`config.mk`:
```
export PLATFORM = asap7
export DESIGN_NAME = regfile_sb
export DESIGN_NICKNAME = d
export VERILOG_FILES = /design/src/rtl/regfile_sb.sv
export SDC_FILE = /design/constraint.sdc
export NUM_CORES = 2
export LEC_CHECK = 0
export BUFFER_PORTS_ARGS = -buffer_cell BUFx4_ASAP7_75t_R
export CAP_MARGIN = 5
export CORE_MARGIN = 1
export CORE_UTILIZATION = 62
export CORNER = BC
export CTS_CLUSTER_SIZE = 25
export DETAILED_ROUTE_END_ITERATION = 16
export PLACE_DENSITY = 0.92
export SETUP_SLACK_MARGIN = 15.0
export SKIP_CTS_REPAIR_TIMING = 1
export SYNTH_ARGS = -nofsm -noshare
export SYNTH_HDL_FRONTEND = slang
export SYNTH_SLANG_ARGS = --single-unit
export TNS_END_PERCENT = 1
```
`constraint.sdc`:
```
# times in ps, capacitances in fF
create_clock -name clk -period 340 [get_ports clk]
set_input_delay 68 -clock clk [delete_from_list [all_inputs] [get_ports clk]]
set_output_delay 68 -clock clk [all_outputs]
set_load 2 [all_outputs]
```
`src/rtl/regfile_sb.sv`:
```
// Integer register file with a per-register busy scoreboard: combinational reads with
// write-back bypass, two write-back ports, issue tracking and a zero-latency stall request.
module regfile_sb #(
    parameter int unsigned XLEN  = 32,
    parameter int unsigned NREGS = 32,
    parameter int unsigned NRD   = 2,
    localparam int unsigned AW   = $clog2(NREGS)
) (
    input  logic                clk,
    input  logic                rest,
    input  logic [NRD-1:0]      rd_en_i,
    input  logic [NRD*AW-1:0]   rd_addr_i,
    output logic [NRD*XLEN-1:0] rd_data_o,
    output logic [NRD-1:0]      rd_busy_o,
    input  logic                wb0_we_i,
    input  logic [AW-1:0]       wb0_addr_i,
    input  logic [XLEN-1:0]     wb0_data_i,
    input  logic                wb1_we_i,
    input  logic [AW-1:0]       wb1_addr_i,
    input  logic [XLEN-1:0]     wb1_data_i,
    input  logic                iss_we_i,
    input  logic [AW-1:0]       iss_addr_i,
    output logic                hazard_o
);

    logic [XLEN-1:0]  regs [NREGS];
    logic [NREGS-1:0] busy;

    logic             wr0;
    logic             wr1;
    logic [AW-1:0]    raddr [NRD];
    logic [NRD-1:0]   hit0;
    logic [NRD-1:0]   hit1;
    logic             iss_ok;
    logic             iss_clr;
    logic             iss_set;

    // Writes to x0 are dropped here so x0 is never written, bypassed or cleared.
    always_comb begin
        wr0 = wb0_we_i && (wb0_addr_i != '0);
        wr1 = wb1_we_i && (wb1_addr_i != '0);
    end

    // Unpack read addresses and find same-cycle write-back matches per port.
    always_comb begin
        hit0 = '0;
        hit1 = '0;
        for (int k = 0; k < NRD; k++) begin
            raddr[k] = rd_addr_i[k*AW +: AW];
            hit0[k]  = wr0 && (wb0_addr_i == raddr[k]);
            hit1[k]  = wr1 && (wb1_addr_i == raddr[k]);
        end
    end

    // Read ports: port 1 bypass has priority over port 0, then stored value.
    always_comb begin
        rd_data_o = '0;
        rd_busy_o = '0;
        for (int k = 0; k < NRD; k++) begin
            if (rest && rd_en_i[k] && (raddr[k] != '0)) begin
                if (hit1[k]) begin
                    rd_data_o[k*XLEN +: XLEN] = wb1_data_i;
                end else if (hit0[k]) begin
                    rd_data_o[k*XLEN +: XLEN] = wb0_data_i;
                end else begin
                    rd_data_o[k*XLEN +: XLEN] = regs[raddr[k]];
                end
                rd_busy_o[k] = busy[raddr[k]] && !hit0[k] && !hit1[k];
            end
        end
    end

    // Stall on any pending source, or on a WAW against a destination not retiring this cycle.
    always_comb begin
        iss_ok   = iss_we_i && (iss_addr_i != '0);
        iss_clr  = (wr0 && (wb0_addr_i == iss_addr_i)) || (wr1 && (wb1_addr_i == iss_addr_i));
        hazard_o = rest && ((|rd_busy_o) || (iss_ok && busy[iss_addr_i] && !iss_clr));
        iss_set  = rest && iss_ok && !hazard_o;
    end

    // Later assignments win: wb1 data over wb0, and a new issue over a write-back clear.
    always_ff @(posedge clk or negedge rest) begin
        if (!rest) begin
            for (int r = 0; r < int'(NREGS); r++) begin
                regs[r] <= '0;
            end
            busy <= '0;
        end else begin
            if (wr0) begin
                regs[wb0_addr_i] <= wb0_data_i;
                busy[wb0_addr_i] <= 1'b0;
            end
            if (wr1) begin
                regs[wb1_addr_i] <= wb1_data_i;
                busy[wb1_addr_i] <= 1'b0;
            end
            if (iss_set) begin
                busy[iss_addr_i] <= 1'b1;
            end
        end
    end

endmodule

```
==> tab_implementation.tex <==
\begin{tabular}{lr}
\hline
Metric & Value \\
\hline
\multicolumn{2}{l}{\textbf{STA}} \\
\quad Min Tclk post-route & slightly below 400 ps \\
\quad Number of pins with negative max-slew slack in the final report & 45 \\
\quad Headroom to the max-slew limit & -16.9\% \\
\quad Worst Tran Pin Value & approximately 370 ps \\
\quad Unrepaired setup endpoints after global routing & yes \\
\quad Final Hold Violating Endpoints & 5 \\
\quad Timing-limited maximum frequency & 2530 MHz \\
\quad Final total negative setup slack & -2548 ps \\
\quad Final hold slack & -7.13 ps \\
\quad Worst Skew & around 10 ps \\
\quad Minimum setup slack in the final design & -55.3 ps \\
\quad Final number of setup-violating endpoints & 67 \\
\quad Final cycle utilization of the critical path & 116\% \\
\multicolumn{2}{l}{\textbf{Routing}} \\
\quad Number of iterations in the first detailed-routing pass & 6 \\
\quad Routed length on M2 & 8.12 mm \\
\quad Number of vias per cell after detailed routing & 10.7 \\
\quad Amount of wire on M3 after detailed routing & between 15 and 20 mm \\
\quad Final ANT Viol Nets & 0 \\
\quad Final routed wirelength across all metal layers & 44.9 mm \\
\quad DR DRC count & 0 \\
\quad Iteration-0 DRC count of the detailed router & 6835 \\
\quad Routed vias & 112370 \\
\quad Per-cell routed wire length & 4.27 um \\
\quad Amount of wire on M4 after detailed routing & 11.6 mm \\
\multicolumn{2}{l}{\textbf{Power}} \\
\quad Part of the power in the clock network & 22.6\% \\
\quad Final Power & 19.4 mW \\
\quad Combinational share of power & 39.5\% \\
\quad Internal power of the cells & 13.0 mW \\
\quad Static leakage power & roughly 700 nW \\
\quad Power share of the sequential group & 37.9\% \\
\quad Power per cell area & 15000 mW/mm\^{}2 \\
\quad Sw frac & 33.2\% \\
\quad P\_sw & 6.45 mW \\
\quad Peak supply drop & around 11 mV \\
\multicolumn{2}{l}{\textbf{Final layout}} \\
\quad Fraction of final layout cells with drive strength greater than 1 & 34.2\% \\
\quad Antenna cells & 0 \\
\quad Top library cells by usage in the layout, fill and taps aside & OA21x2 (1105), OA211x2 (1035), DFFASRHQNx1 (1023), TIEHIx1 (1023), NAND2x1 (1010) \\
\quad Area Growth Syn to Fin & 9.71\% \\
\quad Most common cell after layout, fill and taps aside & OA21x2 \\
\quad Final net count & 10172 \\
\quad Post-Layout Inst Area & approximately 0.0013 sq mm \\
\quad Final core utilization & 68.3\% \\
\quad Non-filler instance count after layout & 10525 \\
\multicolumn{2}{l}{\textbf{Setup path}} \\
\quad Critical path fanouts, max & 17 \\
\quad Startpoint type of the worst setup path & input port \\
\quad Cell with the largest stage delay on the worst path & OA211x2 \\
\quad Crit. End Element & primary output \\
\quad Cell with the most instances on the worst path & BUFx12f \\
\quad Maximum single-stage delay on the critical path & $\sim$41 ps \\
\quad Type of the setup path with the least slack & in2out \\
\quad Worst path cell trace & BUFx12f > BUFx12f > BUFx12f > OA211x2 > OR3x1 > AND3x1 > OR3x1 > OA211x2 > AO21x1 > BUFx4 \\
\quad Arrival time at the worst endpoint & between 300 and 400 ps \\
\quad Required time reported for the critical path endpoint & 272 ps \\
\multicolumn{2}{l}{\textbf{Placement}} \\
\quad Area of placed instances & approximately 0.0012 sq mm \\
\quad Inst Count DP & 10387 \\
\quad Worst setup timing slack at the placement stage & -47.3 ps \\
\quad Final weighted congestion in routability-driven placement & $\sim$0.70 \\
\quad Dpl hpwl & 29.3 mm \\
\quad Count of port buffers added during placement & 162 \\
\multicolumn{2}{l}{\textbf{Global routing}} \\
\quad Overflow after GRT & 0 \\
\quad Maximum number of pins on one net before global-route repair & 132 \\
\quad Number of global-route vias before repair & 95559 \\
\quad Global-route wire length before repair & slightly above 60 mm \\
\quad All-layer global routing usage & roughly 25\% \\
\multicolumn{2}{l}{\textbf{Yosys}} \\
\quad Cell accounting for the most synthesized area & DFFASRHQNx1 \\
\quad Number of storage elements in the synthesis netlist & $\sim$1000 \\
\quad Leading post-synthesis cells by cell area & DFFASRHQNx1 (33\%), AO221x1 (12\%), OA211x2 (10\%) \\
\quad Share of synthesized area occupied by flip-flops and latches & between 30 and 40\% \\
\quad Summed instance area of the synthesized netlist & 0.00118 sq mm \\
\quad Yosys top cell area share & 32.9\% \\
\quad Syn. warnings & 1 \\
\quad Mapped Avg Cell Area & between 0.1 and 0.15 sq um \\
\quad Post-synth cell types & 38 \\
\quad Gate Count Post-Synth & 9224 \\
\multicolumn{2}{l}{\textbf{Clock tree}} \\
\quad CTS tree & built \\
\quad Clock transition at the registers of the reported paths & approximately 13 ps \\
\quad Root buffer cell & BUFx16f \\
\quad Number of sinks driven by the clock tree & 1023 \\
\quad Clk buf depth & 3 \\
\quad Clock buffers created by TritonCTS & 56 \\
\quad H-tree depth reported by CTS & 2 \\
\quad Insertion delay to the later sink of the worst-skew pair & around 86 ps \\
\multicolumn{2}{l}{\textbf{Floorplan}} \\
\quad Vert. Die Dim & 45.6 um \\
\quad Die Outline Area & 0.00208 sq mm \\
\quad Effective utilization at floorplan & 62.2\% \\
\quad Io pins & 163 \\
\quad Area of the placeable core & between 0.0015 and 0.002 sq mm \\
\quad Die W & approximately 46 um \\
\quad Number of core rows & 161 \\
\multicolumn{2}{l}{\textbf{Status}} \\
\quad Status & finished with violations \\
\quad Violations in the final reports & negative hold slack, max-slew violations, negative setup slack \\
\multicolumn{2}{l}{\textbf{Flow run}} \\
\quad Max-capacitance violation count & 0 \\
\multicolumn{2}{l}{\textbf{Worst hold path}} \\
\quad Worst hold path type & in2async \\
\hline
\end{tabular}
==> cell type report <==
| type | count | area [sq um] |
|---|---|---|
| Multi-Input combinational cell | 6387 | 674 |
| Clock buffer | 81 | 28.5 |
| Clock inverter | 23 | 2.87 |
| Tie cell | 1023 | 44.7 |
| Fill cell | 8059 | 600 |
| Tap cell | 403 | 11.8 |
| Timing Repair Buffer | 981 | 115 |
| Sequential cell | 1023 | 388 |
| Inverter | 604 | 26.7 |
==> cells by family (layout without fill, tap and decap cells) <==
kind of cell | count (synthesis) | count (layout) | share of synthesized area, %
compound gates | 3443 | 3443 | 34.9
xor+xnor | 30 | 30 | 0.409
buf+inv | 1813 | 1689 | 9.95
flops | 1023 | 1023 | 32.9
other cells | 1 | 1023 | 0.00372
simple gates | 2914 | 2914 | 21.8
==> flip-flops by register name, summed over array words and instances (netlist names) <==
register,cells
regs,992
busy,31
==> routing by layer <==
layer  global-route usage, %  vias up  share of wire (%)
M7                      1.30        -               0.67
M6                     0.735       67                1.1
M5                      15.6      501                 11
M4                      14.0     4264                 26
M3                      45.7    18912                 43
M2                      46.0    54534                 18
M1                         -    34092                  -
==> worst max-delay path, delay by kind of cell <==
kind	cells	cell delay (ps)
buffers and inverters	4	74
and+or+nand+nor	3	57
AOI/OAI and AO/OA	3	90
==> power groups by stage <==
stage               logic, mW  clock network, mW  registers [mW]
finish                   7.67               4.39            7.36
global route             7.82               4.44            7.40
CTS                      7.42               4.31            7.32
detailed placement       7.36                  0            7.39
global placement         7.21                  0            7.38
floorplan                6.45                  0            7.22
==> cell usage after synthesis <==
| cell type | number |
|---|---|
| NAND3x1 | 1 |
| DFFASRHQNx1 | 1023 |
| NOR2x1 | 944 |
| AND5x1 | 3 |
| AND4x1 | 36 |
| OR5x1 | 5 |
| OR5x2 | 1 |
| BUFx3 | 116 |
| AO21x1 | 174 |
| OR4x1 | 3 |
| AO21x2 | 12 |
| AOI21x1 | 4 |
| NAND2x2 | 1 |
| AND5x2 | 1 |
| XOR2x2 | 15 |
| BUFx2 | 1078 |
| BUFx4f | 9 |
| OAI21x1 | 6 |
| AO221x1 | 982 |
| AO222x2 | 9 |
| XNOR2x2 | 15 |
| BUFx6f | 6 |
| INVx3 | 1 |
| INVx1 | 603 |
| AND3x1 | 219 |
| AND2x2 | 131 |
| AND3x2 | 1 |
| AO32x1 | 54 |
| AOI211x1 | 25 |
| AO22x1 | 36 |
| OA21x2 | 1105 |
| OA22x2 | 1 |
| NOR2x2 | 1 |
| NAND2x1 | 1016 |
| TIEHIx1 | 1 |
| OA211x2 | 1035 |
| OR2x2 | 10 |
| OR3x1 | 541 |
==> final timing paths <==
kind / startpoint / to / slack [ps] / cells after the start
max: rd_addr_i[6] / rd_data_o[56] / -55 / 10
min: rest / regs[303] / -7 / 1
max reg2reg: busy[17] / busy[25] / 75 / 8
min reg2reg: busy[22] / busy[22] / 52 / 2
max in group asynchronous: rest / regs[757] / 74 / 3
min in group clk: wb1_data_i[24] / regs[952] / 14 / 2
Power figures use the tool's default switching activity.
